`src/rtl/cog_ctr_seq_if.sv`:
```
// Cog-side write/status bundle for the counter sample sequencer.
// The cog (master) writes config and samples; the sequencer (slave) reports FIFO and delivery state.
interface cog_ctr_seq_if #(
  parameter int AW = 3
);
  logic        wr_cfg;
  logic        wr_dat;
  logic [31:0] data;
  logic        setfrq;
  logic [31:0] frq_data;
  logic        full;
  logic        empty;
  logic [AW:0] count;
  logic        underrun;
  logic        overflow;
  logic        running;

  modport master (
    output wr_cfg, wr_dat, data,
    input  setfrq, frq_data, full, empty, count, underrun, overflow, running
  );

  modport slave (
    input  wr_cfg, wr_dat, data,
    output setfrq, frq_data, full, empty, count, underrun, overflow, running
  );
endinterface

```
`src/rtl/cog_ctr_seq.sv`:
```
// Sample sequencer: buffers cog-written FRQ samples in a FIFO and pops one per timer
// interval onto the counter's setfrq/frq_data load path.
module cog_ctr_seq #(
  parameter int DEPTH = 8,
  parameter int AW    = 3
) (
  input  logic          clk_cog,
  input  logic          res,
  input  logic          ena,
  cog_ctr_seq_if.slave  bus
);
  localparam logic [0:0]  ST_IDLE   = 1'b0;
  localparam logic [0:0]  ST_RUN    = 1'b1;
  localparam logic [AW:0] DEPTH_CNT = (AW + 1)'(DEPTH);

  logic [31:0]   mem [DEPTH];
  logic [AW-1:0] rd_ptr_reg;
  logic [AW-1:0] wr_ptr_reg;
  logic [AW:0]   count_reg;
  logic [15:0]   period_reg;
  logic [15:0]   timer_reg;
  logic [0:0]    state_reg;
  logic          hold_reg;
  logic          underrun_reg;
  logic          overflow_reg;
  logic          setfrq_reg;
  logic [31:0]   frq_data_reg;

  logic clear;
  logic fifo_empty;
  logic fifo_full;
  logic tick;
  logic pop;
  logic push_ok;
  logic push_drop;

  // A disabled cog behaves exactly like a reset.
  assign clear      = res | ~ena;
  assign fifo_empty = (count_reg == '0);
  assign fifo_full  = (count_reg == DEPTH_CNT);
  // A config write in the tick cycle takes over: no pop, timer reloads from data.
  assign tick       = (state_reg == ST_RUN) && (timer_reg == '0) && !bus.wr_cfg;
  assign pop        = tick && !fifo_empty;
  assign push_ok    = bus.wr_dat && (!fifo_full || pop);
  assign push_drop  = bus.wr_dat && !push_ok;

  // Storage is deliberately left out of the clear so it maps onto plain block RAM.
  always_ff @(posedge clk_cog) begin
    if (!clear && push_ok) begin
      mem[wr_ptr_reg] <= bus.data;
    end
  end

  always_ff @(posedge clk_cog) begin
    if (clear) begin
      frq_data_reg <= '0;
    end else if (pop) begin
      frq_data_reg <= mem[rd_ptr_reg];
    end
  end

  always_ff @(posedge clk_cog) begin
    if (clear) begin
      rd_ptr_reg   <= '0;
      wr_ptr_reg   <= '0;
      count_reg    <= '0;
      period_reg   <= '0;
      timer_reg    <= '0;
      state_reg    <= ST_IDLE;
      hold_reg     <= 1'b0;
      underrun_reg <= 1'b0;
      overflow_reg <= 1'b0;
      setfrq_reg   <= 1'b0;
    end else begin
      if (pop) begin
        rd_ptr_reg <= rd_ptr_reg + AW'(1);
      end
      if (push_ok) begin
        wr_ptr_reg <= wr_ptr_reg + AW'(1);
      end
      case ({push_ok, pop})
        2'b10:   count_reg <= count_reg + (AW + 1)'(1);
        2'b01:   count_reg <= count_reg - (AW + 1)'(1);
        default: count_reg <= count_reg;
      endcase

      // With hold set, an empty tick re-delivers the sample already on frq_data.
      setfrq_reg <= tick && (!fifo_empty || hold_reg);

      if (bus.wr_cfg) begin
        period_reg   <= bus.data[15:0];
        timer_reg    <= bus.data[15:0];
        state_reg    <= bus.data[16] ? ST_RUN : ST_IDLE;
        hold_reg     <= bus.data[17];
        underrun_reg <= 1'b0;
        overflow_reg <= push_drop;
      end else begin
        if (state_reg == ST_RUN) begin
          timer_reg <= tick ? period_reg : timer_reg - 16'd1;
        end
        if (tick && fifo_empty) begin
          underrun_reg <= 1'b1;
        end
        if (push_drop) begin
          overflow_reg <= 1'b1;
        end
      end
    end
  end

  assign bus.setfrq   = setfrq_reg;
  assign bus.frq_data = frq_data_reg;
  assign bus.full     = fifo_full;
  assign bus.empty    = fifo_empty;
  assign bus.count    = count_reg;
  assign bus.underrun = underrun_reg;
  assign bus.overflow = overflow_reg;
  assign bus.running  = (state_reg == ST_RUN);
endmodule
```
`src/flat_wrapper.sv`:
```
// flat-port wrapper written by rule: the top's interface ports become plain ports
module cog_ctr_seq_flat 
#(
  parameter int DEPTH = 8,
  parameter int AW    = 3
)
  (clk_cog, res, ena, bus_wr_cfg, bus_wr_dat, bus_data, bus_setfrq, bus_frq_data, bus_full, bus_empty, bus_count, bus_underrun, bus_overflow, bus_running);
  cog_ctr_seq_if #(.AW(AW)) bus_i ();
  input  logic clk_cog;
  input  logic res;
  input  logic ena;
  input wire logic [$bits(bus_i.wr_cfg)-1:0] bus_wr_cfg;
  input wire logic [$bits(bus_i.wr_dat)-1:0] bus_wr_dat;
  input wire logic [$bits(bus_i.data)-1:0] bus_data;
  output wire logic [$bits(bus_i.setfrq)-1:0] bus_setfrq;
  output wire logic [$bits(bus_i.frq_data)-1:0] bus_frq_data;
  output wire logic [$bits(bus_i.full)-1:0] bus_full;
  output wire logic [$bits(bus_i.empty)-1:0] bus_empty;
  output wire logic [$bits(bus_i.count)-1:0] bus_count;
  output wire logic [$bits(bus_i.underrun)-1:0] bus_underrun;
  output wire logic [$bits(bus_i.overflow)-1:0] bus_overflow;
  output wire logic [$bits(bus_i.running)-1:0] bus_running;
  assign bus_i.wr_cfg = bus_wr_cfg;
  assign bus_i.wr_dat = bus_wr_dat;
  assign bus_i.data = bus_data;
  assign bus_setfrq = bus_i.setfrq;
  assign bus_frq_data = bus_i.frq_data;
  assign bus_full = bus_i.full;
  assign bus_empty = bus_i.empty;
  assign bus_count = bus_i.count;
  assign bus_underrun = bus_i.underrun;
  assign bus_overflow = bus_i.overflow;
  assign bus_running = bus_i.running;
  cog_ctr_seq #(.DEPTH(DEPTH), .AW(AW)) u_core (.clk_cog(clk_cog), .res(res), .ena(ena), .bus(bus_i));
endmodule
```
`config.mk`:
```
export PLATFORM = ihp-sg13g2
export DESIGN_NAME = cog_ctr_seq_flat
export DESIGN_NICKNAME = d
export VERILOG_FILES = /design/src/rtl/cog_ctr_seq_if.sv /design/src/rtl/cog_ctr_seq.sv /design/src/flat_wrapper.sv
export SDC_FILE = /design/constraint.sdc
export NUM_CORES = 1
export LEC_CHECK = 0
export BUFFER_PORTS_ARGS = -buffer_cell sg13g2_buf_4
export CORE_MARGIN = 20
export CORE_UTILIZATION = 44
export CTS_CLUSTER_DIAMETER = 60
export DETAILED_ROUTE_END_ITERATION = 8
export PLACE_DENSITY = 0.68
export SYNTH_ARGS = -nofsm -noshare
export SYNTH_HDL_FRONTEND = slang
export SYNTH_SLANG_ARGS = --single-unit
```
`constraint.sdc`:
```
create_clock -name clk_cog -period 1.9 [get_ports clk_cog]
set_input_delay 0.285 -clock clk_cog [delete_from_list [all_inputs] [get_ports clk_cog]]
set_output_delay 0.285 -clock clk_cog [all_outputs]
set_load 0.02 [all_outputs]
```
==> After elaboration in Yosys (flattened, before gate mapping) <==
Memories as Yosys holds them, arrays and structs flattened. A register that Yosys moved wholly into a read port is not among the register bits.
Cells that the tools add are included.
{ "totals": {"mem_bits_rw": 256, "latch_bits": 0, "memories": 1, "output_inout_bits": 42, "regBits": 47, "mem_bits_ro": 0, "in_bits": 37, "elab_cells": 51} }
{ "classes": {"order_cmp": 0, "div_mod_pow": 0, "n_mux": 9, "reduce_logical": 21, "n_shift": 0, "bitwise_logic": 2, "mul": 0, "eq_ne": 3, "addsub": 5} }
{ "memory_table": {"columns": ["memory", "depth", "width", "rd", "rd_clocked_by_memory_dff", "write_ports", "line", "text"], "rows": [
  ["u_core.mem", 8, 32, 1, 1, 1, "cog_ctr_seq.sv:16", "logic [31:0] mem [DEPTH];"]
]} }
{ "ops": {"columns": ["op", "count"], "rows": [
  ["$mux 16", 3],
  ["$logic_not 16->1", 1],
  ["$sub 16x1->16 const B", 1],
  ["$logic_and 1x1->1", 8],
  ["$pmux 4 s2", 1],
  ["$add 3x1->3 const B", 2],
  ["$reduce_bool 2->1", 3],
  ["$logic_not 1->1", 5],
  ["$mux 1", 5],
  ["$add 4x1->4 const B", 1],
  ["$eq 4x4->1 const B", 1],
  ["$logic_not 4->1", 1],
  ["$sub 4x1->4 const B", 1],
  ["$eq 2x1->1 const B", 1],
  ["$eq 2x2->1 const B", 1],
  ["$logic_or 1x1->1", 2],
  ["$reduce_or 2->1", 1],
  ["$not 1->1", 1],
  ["$or 1x1->1", 1]
]} }

==> Logic depth before layout (Yosys ltp) <==
Gate-level depths: netlist of run 1.
{ "depth": {"depth_word": 10, "depth_mapped": 10, "depth_no_buf": 5} }

==> Worst setup path after synthesis of run 1 <==
Ideal clock, no wire load.
{ "synth_path": {"path_type": "input port to flip-flop", "start": "input bus_wr_cfg", "end": "memory u_core.mem[4][14]", "arrival_ns": 1.633, "path_buffers": 4, "required_time_ns": 1.778, "stages": 9, "setup_ns": 0.122, "slack_ns": 0.145, "path_cell_list": "buf_4 > nand2b_1 > buf_2 > nor4_2 > a22oi_1 > buf_4 > nor4_2 > buf_8 > mux2_1"} }
{ "synth_between": {"elab_chain_len": 8} }
{ "synth_rtl": {"columns": ["item", "line", "text"], "rows": [
  ["from (decl)", "flat_wrapper.sv:12", "input wire logic [$bits(bus_i.wr_cfg)-1:0] bus_wr_cfg;"],
  ["$logic_not 1->1", "cog_ctr_seq.sv:42", "assign tick = (state_reg == ST_RUN) && (timer_reg == '0) && !bus.wr_cfg;"],
  ["$logic_and 1x1->1", "cog_ctr_seq.sv:42", null],
  ["$logic_and 1x1->1", "cog_ctr_seq.sv:43", "assign pop = tick && !fifo_empty;"],
  ["$logic_or 1x1->1", "cog_ctr_seq.sv:44", "assign push_ok = bus.wr_dat && (!fifo_full || pop);"],
  ["$logic_and 1x1->1", "cog_ctr_seq.sv:44", null],
  ["$logic_and 1x1->1", "cog_ctr_seq.sv:49", "if (!clear && push_ok) begin"],
  ["$mux 1", "cog_ctr_seq.sv:49", null],
  ["$mux 1 (implied by the code)", "cog_ctr_seq.sv:50", "mem[wr_ptr_reg] <= bus.data;"],
  ["to (decl)", "cog_ctr_seq.sv:16", null]
]} }
Every way passes these cells.

==> Worst setup path in the final report of run 1 <==
{ "layout_path": {"start": "register u_core.timer_reg[0]", "end": "register u_core.frq_data_reg[26], in the netlist u_core.bus.frq_data[26], read port of u_core.mem"} }
{ "layout_between": {"elab_chain_len": 4} }
{ "layout_rtl": {"columns": ["item", "line", "text"], "rows": [
  ["from (decl)", "cog_ctr_seq.sv:21", "logic [15:0] timer_reg;"],
  ["from (signal assigned)", "cog_ctr_seq.sv:92", "timer_reg <= bus.data[15:0];"],
  ["from (signal assigned)", "cog_ctr_seq.sv:99", "timer_reg <= tick ? period_reg : timer_reg - 16'd1;"],
  ["$logic_not 16->1", "cog_ctr_seq.sv:42", null],
  ["$logic_and 1x1->1 (2 in a row)", "cog_ctr_seq.sv:42", null],
  ["$logic_and 1x1->1", "cog_ctr_seq.sv:43", null],
  ["to (decl)", "cog_ctr_seq.sv:27", "logic [31:0] frq_data_reg;"]
]} }
Every way passes these cells.
A chain may end at the register's enable or synchronous reset.

==> flow_summary_export.csv, run 1 <==
group,metric,value,unit
layout,largest_reg_flops,256,
detailed_routing,routedWlPerCell,30.2,microns
sta,maxSlewHeadroom,0.835,
floorplanning,die_area,0.0867,sq mm
power_and_ir_drop,sw_frac_of_total,0.153,
floorplanning,die_w,294,microns
setup_path,slowest_delay,0.27,ns
setup_path,slowest_stage,"or4_1",
synth,synth_top_area_cell,"dfrbpq_1",
place,finalWeightedCongestion,0.480,
setup_path,crit_chain,"or4_1 -> buf_1 -> nor4_2 -> and4_1 -> buf_8 -> buf_1 -> nand2_1 -> a21oi_1",
synth,yosys_warnings,1,
sta,final_max_slew_viol_count,0,
power_and_ir_drop,power.internal,14.7,mW
clock_network,cts_tree,"built",
setup_path,critical_path_class,"reg -> reg",
synth,synth.most_common_cell,"dfrbpq_1",
setup_path,path_common_cell,"buf_1",
synth,syn_area,0.0285,sq mm
detailed_routing,antenna_left,0,
clock_network,cts_setup_buffers,0,
sta,drv_fanout,0,
clock_network,cts-root-buf,"buf_8",
global_routing,overflow,0,
synth,syn_avg_cell_area,24.3,sq um
worst_hold_path,hp-class,"in -> reg",
floorplanning,rows,66,
setup_path,start_kind,"flop",
sta,period_share,0.923,
floorplanning,taps,0,
sta,rsz0062_at_grt,"no",
setup_path,path_delay_family,"simple AND/OR/NAND/NOR gates",
power_and_ir_drop,p_seq_frac,0.585,
detailed_routing,routed_wl,50.3,mm
power_and_ir_drop,vdd_ir_drop_max,8.96,mV
global_routing,grt_pass1_vias,10693,
synth,syn_inst,1172,
clock_network,path_clk_slew,0.03,ns
global_routing,grt_first_pass_wirelength,76.9,mm
synth,synth_common_cells,"dfrbpq_1 (335), mux2_1 (290), nand2_1 (109), buf_1 (92), a21oi_1 (79)",
sta,clock-skew-final,0.0106,ns
clock_network,clock-sinks,335,
synth,yosysTopAreaCellShare,0.576,
detailed_routing,first_pass_iters,4,
sta,setup_violations,0,
floorplanning,core_area,0.0633,sq mm
clock_network,clk_latency,0.32,ns
sta,tightest_slew,0.414,ns
layout,fillCellCount,3193,
synth,seq_area_frac_synth,0.576,
sta,tns,0,ns
detailed_routing,via_count,9740,
run,maxCapViolCount,0,
setup_path,end_kind,"flop",
floorplanning,start_util,0.450,
run_status,status,"finished clean",
power_and_ir_drop,p_total,17.4,mW
clock_network,cts_buffers,54,
power_and_ir_drop,p_leak,2030,nW
sta,fmax,571,MHz
synth,synth_seq_cells,335,
global_routing,grt_antenna_before_repair,0,
setup_path,cp.required,2.09,ns
place,io_buffer_count,78,
layout,num_antenna_cells,0,
sta,whs,0.148,ns
sta,finalHoldViolCount,0,
clock_network,cts_max_level,3,
place,dp_hpwl,37.0,mm
detailed_routing,drtIter0Drc,395,
detailed_routing,vias_per_cell,5.84,
layout,drive_above_1_share,0.125,
clock_network,hold_buffers,0,
clock_network,cts_buffer_depth,3,
floorplanning,io_pins,79,
synth,synthFlopType,"dfrbpq_1",
detailed_routing,drc_errors,0,
layout,fin_area,0.0348,sq mm
setup_path,arrival,1.94,ns
setup_path,ff2ff_setup_slack,0.15,ns
power_and_ir_drop,p_clk_frac,0.365,
sta,finalWorstPathRequiredPeriod,1.75,ns
synth,yosysUniqueCellTypes,33,
power_and_ir_drop,p_comb_frac,0.050,
place,placed_area,0.0323,sq mm
floorplanning,die_h,294,microns
global_routing,grt_usage,0.0763,
global_routing,grt_max_degree,9,
power_and_ir_drop,p_per_area,498,mW/mm^2
layout,area_growth,22.3,%
power_and_ir_drop,switching_power,2.66,mW
synth,synth.area.top_cells,"dfrbpq_1 (58%), mux2_1 (18%), mux4_1 (8.6%)",
layout,nets,1691,
setup_path,cp_max_fo,8,
setup_path,crit_buf_inv,3,
[power groups by stage]
stage | combinational, mW | clock [mW] | sequential (mW)
finish | 0.861 | 6.34 | 10.2
global route | 0.950 | 6.62 | 10.2
CTS | 0.859 | 6.38 | 10.2
detailed placement | 0.852 | 0 | 10.2
global placement | 0.842 | 0 | 10.2
floorplan | 0.664 | 0 | 10.2
[metal layers]
layer | vias to the layer above | routed length, microns | GRT usage
Metal2 | 4425 | 25600 | 0.177
Metal3 | 119 | 24100 | 0.132
Metal1 | 5196 | - | -
Metal5 | - | 0 | 0
Metal4 | 0 | 647 | 0
[layout by cell type, fill, tap and decap left out, types with 5 or more instances in the layout]
cell	instances
dfrbpq_1	335
tiehi	335
mux2_1	290
nand2_1	109
buf_4	93
buf_1	80
a21oi_1	79
mux4_1	64
buf_16	49
buf_2	32
o21ai_1	26
buf_8	24
nor2_1	22
inv_1	19
a22oi_1	12
nand3_1	11
nor4_1	10
nor3_1	10
or3_1	8
xnor2_1	7
nand2b_1	5
or4_1	5
nor4_2	5
nand4_1	5
[tightest hold or removal path, stage by stage]
cell and delay (ns):
buf_4 0.06, nand2_1 0.04, a21oi_1 0.05
[through the flow]
| stage | util | setup slack, ns | std cells |
|---|---|---|---|
| after floorplan | - | 0.145 | 1506 |
| after global placement | 0.510 | 0.113 | 1598 |
| after detailed placement | 0.510 | 0.0944 | 1598 |
| after CTS | 0.550 | 0.103 | 1667 |
| after global routing | 0.550 | 0.00512 | 1667 |
| final | 0.550 | 0.147 | 1667 |
[worst paths after layout]
| check | start | endpoint | cells after the start |
|---|---|---|---|
| hold / removal | bus_data[8] | u_core.period_reg[8]$_SDFFE_PP0P_ | 3 |
| setup reg to reg | u_core.timer_reg[0]$_SDFFE_PP0P_ | u_core.bus.frq_data[26]$_SDFFE_PP0P_ | 8 |
| hold reg to reg | u_core.bus.underrun$_SDFFE_PP0P_ | u_core.bus.underrun$_SDFFE_PP0P_ | 2 |
| setup / recovery | u_core.timer_reg[0]$_SDFFE_PP0P_ | u_core.bus.frq_data[26]$_SDFFE_PP0P_ | 8 |
[kinds of logic (layout without fill, tap and decap cells)]
logic type      count (synthesis)  count (layout)  synth area share
compound gates                123             123            0.0408
buf+inv                       139             300            0.0425
flops                         335             335             0.576
xor+xnor                       10              10           0.00509
mux                           354             354             0.270
other cells                     1             335          0.000255
simple gates                  210             210            0.0653
[layout make-up]
class | count | area [sq um] | share of cell area
Sequential cell | 335 | 16400 | 0.471
Clock buffer | 61 | 2510 | 0.0719
Clock inverter | 8 | 49.0 | 0.00141
Multi-Input combinational cell | 697 | 10900 | 0.312
Timing Repair Buffer | 217 | 2500 | 0.0719
Inverter | 14 | 76.2 | 0.00219
Tie cell | 335 | 2430 | 0.0698
[timing repair]
| action | in CTS | in global routing |
|---|---|---|
| gates resized for setup | 0 | 2 |
| endpoints found under the setup margin | 0 | 24 |
| endpoints found under the hold margin | 0 | 0 |
Note: power is estimated with default switching activity, not from simulation.
==> inputs of run 2 (changes only) <==
--- a/config.mk
+++ b/config.mk
@@ -6,7 +6,7 @@
 export NUM_CORES = 1
 export LEC_CHECK = 0
 export BUFFER_PORTS_ARGS = -buffer_cell sg13g2_buf_4
-export CORE_MARGIN = 20
+export CORE_MARGIN = 24
 export CORE_UTILIZATION = 44
 export CTS_CLUSTER_DIAMETER = 60
 export DETAILED_ROUTE_END_ITERATION = 8
==> run 2 against run 1 <==
Effect of this change:
- wire length up 1.8%
- clock power up 3%
- global-route usage down 0.35 points
- flip-flop and latch count unchanged
- critical path type unchanged
- via count up 1.5%
- first-iteration DRC count up 3.3%
==> flow_summary_export.csv, run 2 (synthesis gave the netlist of run 1 again) <==
group,metric,value,unit
setup_path,cp_max_fo,8,
floorplanning,die_area,0.0915,sq mm
layout,multi_input_area,0.0109,sq mm
floorplanning,io_pins,79,
sta,maxSlewHeadroom,0.818,
sta,final_max_slew_viol_count,0,
layout,fillCellCount,3232,
layout,layout.area.seq,0.0164,sq mm
layout,final_core_util,0.550,
run_status,status,"finished clean",
sta,fmax,567,MHz
setup_path,rr_startpoint,"u_core.timer_reg[1]$_SDFFE_PP0P_",
clock_network,clk_latency,0.33,ns
sta,rsz0062_at_grt,"no",
setup_path,critical_path_class,"reg -> reg",
clock_network,path_clk_slew,0.03,ns
setup_path,cp.required,2.10,ns
clock_network,cts-root-buf,"buf_8",
floorplanning,start_util,0.449,
setup_path,r2r_cells,7,
clock_network,clock-sinks,335,
floorplanning,die_h,302,microns
detailed_routing,via_count,9885,
floorplanning,rows,66,
layout,num_antenna_cells,0,
setup_path,rr_endpoint,"u_core.bus.frq_data[0]$_SDFFE_PP0P_",
worst_hold_path,hp-class,"in -> reg",
global_routing,grt_usage,0.0728,
global_routing,grt_pass1_vias,10749,
sta,clock-skew-final,0.0141,ns
detailed_routing,routedWlPerCell,30.4,microns
sta,period_share,0.927,
detailed_routing,drc_errors,0,
worst_hold_path,hold_end,"u_core.period_reg[8]$_SDFFE_PP0P_",
detailed_routing,first_pass_iters,4,
layout,nets,1706,
setup_path,ff2ff_setup_slack,0.14,ns
detailed_routing,drtIter0Drc,408,
layout,area_growth,22.4,%
layout,largest_reg_flops,256,
sta,tightest_slew,0.457,ns
global_routing,overflow,0,
power_and_ir_drop,vdd_ir_drop_max,5.79,mV
detailed_routing,routed_wl,51.2,mm
clock_network,cts_max_level,3,
floorplanning,core_area,0.0635,sq mm
power_and_ir_drop,p_per_area,502,mW/mm^2
sta,drv_fanout,0,
setup_path,start_kind,"flop",
worst_hold_path,holdPathStages,3,
clock_network,cts_buffer_depth,3,
global_routing,grt_first_pass_wirelength,79.3,mm
sta,finalWorstPathRequiredPeriod,1.76,ns
setup_path,end_kind,"flop",
layout,drive_above_1_share,0.118,
power_and_ir_drop,p_leak,2020,nW
setup_path,arrival,1.96,ns
detailed_routing,antenna_left,0,
place,finalWeightedCongestion,0.480,
sta,tns,0,ns
layout,layout_common_cells,"dfrbpq_1 (335), tiehi (335), mux2_1 (290)",
clock_network,cts_buffers,56,
worst_hold_path,hp-start,"bus_data[8]",
floorplanning,taps,0,
global_routing,grt_antenna_before_repair,0,
run,maxCapViolCount,0,
sta,finalHoldViolCount,0,
detailed_routing,vias_per_cell,5.87,
power_and_ir_drop,p_total,17.5,mW
place,dp_hpwl,38.5,mm
clock_network,cts_tree,"built",
place,io_buffer_count,78,
global_routing,grt_max_degree,9,
floorplanning,die_w,302,microns
sta,setup_violations,0,
[run 2: changes by cell type in the layout (fill, tap and decap cells not counted), sizes merged]
cell,delta
buf,+14
inv,+3
[run 2: critical path: stages (launching register included)]
cell,delay (ns)
dfrbpq_1,0.21
or4_1,0.25
buf_1,0.16
nor4_2,0.19
and4_2,0.34
buf_1,0.24
nand2_1,0.14
a21oi_1,0.09
[run 2: worst max path at each step]
stage	startpoint	end	slack [ns]	cells after the start
2_1_floorplan	bus_wr_cfg	u_core.mem[4][14]$_DFFE_PP_	0.14	9
6_report	u_core.timer_reg[1]$_SDFFE_PP0P_	u_core.bus.frq_data[0]$_SDFFE_PP0P_	0.14	7
3_5_place_dp	u_core.bus.count[1]$_SDFFE_PP0P_	u_core.mem[3][26]$_DFFE_PP_	0.06	7
3_3_place_gp	u_core.timer_reg[1]$_SDFFE_PP0P_	u_core.bus.frq_data[0]$_SDFFE_PP0P_	0.08	7
5_1_grt	u_core.timer_reg[1]$_SDFFE_PP0P_	u_core.bus.frq_data[0]$_SDFFE_PP0P_	0.006	7
4_1_cts	u_core.bus.count[1]$_SDFFE_PP0P_	u_core.mem[3][26]$_DFFE_PP_	0.04	7
[run 2: repair_timing]
| item | CTS | global route |
|---|---|---|
| setup endpoints to repair | 0 | 115 |
| setup buffers | 0 | 2 |
| resized for setup | 0 | 4 |
| hold buffers | 0 | 0 |
[run 2: layout make-up]
class	instances	area share
flip-flops and latches	335	0.470
clock buffers	62	0.0731
inverters	14	0.00218
tie cells	335	0.0697
repair buffers	230	0.0708
multi-input cells	697	0.312
clock inverters	11	0.00229
[run 2: layer usage]
layer / vias up / share of wire / track usage / wire length, microns
Metal5: - / 0.00023 / 0 / 12
Metal4: 2 / 0.019 / 0.00179 / 995
Metal3: 149 / 0.46 / 0.121 / 23500
Metal2: 4512 / 0.52 / 0.174 / 26700
Metal1: 5222 / - / - / -
[run 2: per-stage QoR]
step / instances / area [sq um] / hold slack (ns) / worst slack, ns
final: 1684 / 34900 / 0.154 / 0.138
after global routing: 1684 / 34900 / 0.110 / 0.00570
after CTS: 1682 / 34900 / 0.117 / 0.0448
after detailed placement: 1609 / 32200 / 0.285 / 0.0616
after global placement: 1609 / 32200 / 0.283 / 0.0755
after floorplan: 1506 / 30900 / 0.279 / 0.145
[run 2: power by group]
group / internal (mW) / switching [mW]
sequential: 10.0 / 0.131
combinational: 0.463 / 0.385
clock: 4.29 / 2.21
==> inputs of run 3 (changes only) <==
--- a/config.mk
+++ b/config.mk
@@ -7,10 +7,10 @@
 export LEC_CHECK = 0
 export BUFFER_PORTS_ARGS = -buffer_cell sg13g2_buf_4
 export CORE_MARGIN = 24
-export CORE_UTILIZATION = 44
+export CORE_UTILIZATION = 39
 export CTS_CLUSTER_DIAMETER = 60
 export DETAILED_ROUTE_END_ITERATION = 8
-export PLACE_DENSITY = 0.68
+export PLACE_DENSITY = 0.62
 export SYNTH_ARGS = -nofsm -noshare
 export SYNTH_HDL_FRONTEND = slang
 export SYNTH_SLANG_ARGS = --single-unit
==> run 3 against run 2 <==
Effect of this change:
- core utilization down 6.1 points
- global-route usage decreased by 0.62 points
- total power down 0.68%
- clock-buffer cell count is 1 lower
- first-iteration DRC count down 13%
- via count is 1.5% lower
- hold slack got worse by 0.0084 ns
- clock power decreased by 2%
- cell count decreased by 0.12%
- critical endpoint is now u_core.bus.frq_data[10]$_SDFFE_PP0P_
- wire length grew 0.74%
- maximum frequency up 2.6%
- sequential share of layout area down 0.056 points
==> flow_summary_export.csv, run 3 (synthesis gave the netlist of run 1 again) <==
group,metric,value,unit
setup_path,r2r_cells,7,
global_routing,grt_usage,0.0666,
clock_network,hold_buffers,0,
place,finalWeightedCongestion,0.493,
detailed_routing,vias_per_cell,5.79,
sta,fmax,582,MHz
sta,setup_violations,0,
sta,drv_fanout,0,
worst_hold_path,hp-class,"in -> reg",
sta,finalHoldViolCount,0,
setup_path,start_kind,"flop",
global_routing,grt_pass1_vias,10814,
clock_network,cts_buffers,55,
power_and_ir_drop,vdd_ir_drop_max,20.5,mV
place,io_buffer_count,78,
sta,setup_slack,0.183,ns
power_and_ir_drop,p_per_area,498,mW/mm^2
sta,tns,0,ns
sta,maxSlewHeadroom,0.849,
place,dp_cells,1608,
detailed_routing,drtIter0Drc,355,
setup_path,rr_startpoint,"u_core.timer_reg[0]$_SDFFE_PP0P_",
place,dp_slack,-0.0994,ns
detailed_routing,routed_wl,51.6,mm
sta,rsz0062_at_grt,"no",
layout,drive_above_1_share,0.124,
layout,fin_area,0.0349,sq mm
floorplanning,io_pins,79,
floorplanning,die_h,318,microns
setup_path,critical_path_class,"reg -> reg",
layout,fin_cells,1682,
setup_path,rr_endpoint,"u_core.bus.frq_data[10]$_SDFFE_PP0P_",
clock_network,clock-sinks,335,
floorplanning,taps,0,
sta,finalWorstPathRequiredPeriod,1.72,ns
sta,period_share,0.904,
run_status,status,"finished clean",
worst_hold_path,hold_end,"u_core.period_reg[7]$_SDFFE_PP0P_",
detailed_routing,first_pass_iters,4,
global_routing,grt_max_degree,9,
detailed_routing,routedWlPerCell,30.6,microns
run,maxCapViolCount,0,
global_routing,overflow,0,
layout,nets,1704,
detailed_routing,drc_errors,0,
sta,clock-skew-final,0.0109,ns
clock_network,cts-root-buf,"buf_8",
sta,tightest_slew,0.379,ns
place,dp_hpwl,38.0,mm
setup_path,arrival,1.92,ns
layout,area_growth,22.6,%
clock_network,clk_latency,0.33,ns
detailed_routing,antenna_left,0,
detailed_routing,via_count,9738,
floorplanning,start_util,0.399,
floorplanning,core_area,0.0715,sq mm
clock_network,cts_max_level,3,
setup_path,end_kind,"flop",
floorplanning,die_w,318,microns
layout,layout_common_cells,"dfrbpq_1 (335), tiehi (335), mux2_1 (290)",
floorplanning,rows,70,
global_routing,grt_antenna_before_repair,0,
floorplanning,die_area,0.101,sq mm
clock_network,path_clk_slew,0.03,ns
setup_path,cp_max_fo,7,
global_routing,grt_first_pass_wirelength,79.4,mm
setup_path,cp.required,2.10,ns
worst_hold_path,hp-start,"bus_data[7]",
sta,final_max_slew_viol_count,0,
clock_network,cts_buffer_depth,3,
power_and_ir_drop,p_leak,2520,nW
worst_hold_path,holdPathStages,3,
layout,largest_reg_flops,256,
setup_path,ff2ff_setup_slack,0.18,ns
place,placed_area,0.0323,sq mm
clock_network,cts_tree,"built",
layout,num_antenna_cells,0,
layout,fillCellCount,3902,
## run 3: stage by stage
| stage | hold slack [ns] | utilization | total power [mW] |
|---|---|---|---|
| floorplan | 0.279 | - | 10.8 |
| global placement | 0.286 | 0.452 | 11.1 |
| detailed placement | 0.291 | 0.452 | 11.1 |
| CTS | 0.103 | 0.488 | 17.5 |
| global route | 0.104 | 0.489 | 17.8 |
| finish | 0.145 | 0.489 | 17.4 |
## run 3: power breakdown
part	internal, mW	switching, mW	total [mW]
Sequential	10.0	0.128	10.2
Clock	4.21	2.16	6.38
Combinational	0.465	0.394	0.859
## run 3: how the worst max path moves through the flow
stage	start	to	depth (start not counted)
after detailed placement	u_core.timer_reg[0]$_SDFFE_PP0P_	u_core.bus.frq_data[31]$_SDFFE_PP0P_	8
after CTS	u_core.bus.count[0]$_SDFFE_PP0P_	u_core.mem[3][4]$_DFFE_PP_	7
final	u_core.timer_reg[0]$_SDFFE_PP0P_	u_core.bus.frq_data[10]$_SDFFE_PP0P_	7
after global routing	u_core.timer_reg[0]$_SDFFE_PP0P_	u_core.bus.frq_data[10]$_SDFFE_PP0P_	7
after global placement	u_core.timer_reg[0]$_SDFFE_PP0P_	u_core.bus.frq_data[27]$_SDFFE_PP0P_	7
after floorplan	bus_wr_cfg	u_core.mem[4][14]$_DFFE_PP_	9
## run 3: critical path, stage by stage (launching register included)
cell and delay, ns:
dfrbpq_1 0.23, or4_1 0.27, buf_1 0.16, nor4_2 0.19, and4_2 0.29, buf_1 0.22
nand2_1 0.13, a21oi_1 0.10
## run 3: area by class of cell
class	count	area, sq um	area share
timing repair buffer	229	2560	0.0734
inverter	14	76.2	0.00218
tie	335	2430	0.0696
sequential	335	16400	0.470
clock inverter	11	74.4	0.00213
clock buffer	61	2510	0.0717
multi-input combinational	697	10900	0.311
## run 3: per-layer routing
layer | GRT usage | part of all wire | vias up | routed length, microns
Metal1 | - | - | 5230 | -
Metal2 | 0.152 | 0.51 | 4419 | 26200
Metal3 | 0.116 | 0.48 | 89 | 24700
Metal4 | 0.000873 | 0.012 | 0 | 615
Metal5 | 0 | 0 | - | 0
## run 3: repair_timing
action / CTS / global route
resized for setup: 0 / 4
pin swaps: 1 / 1
endpoints found under the setup margin: 21 / 49
setup buffers: 2 / 0
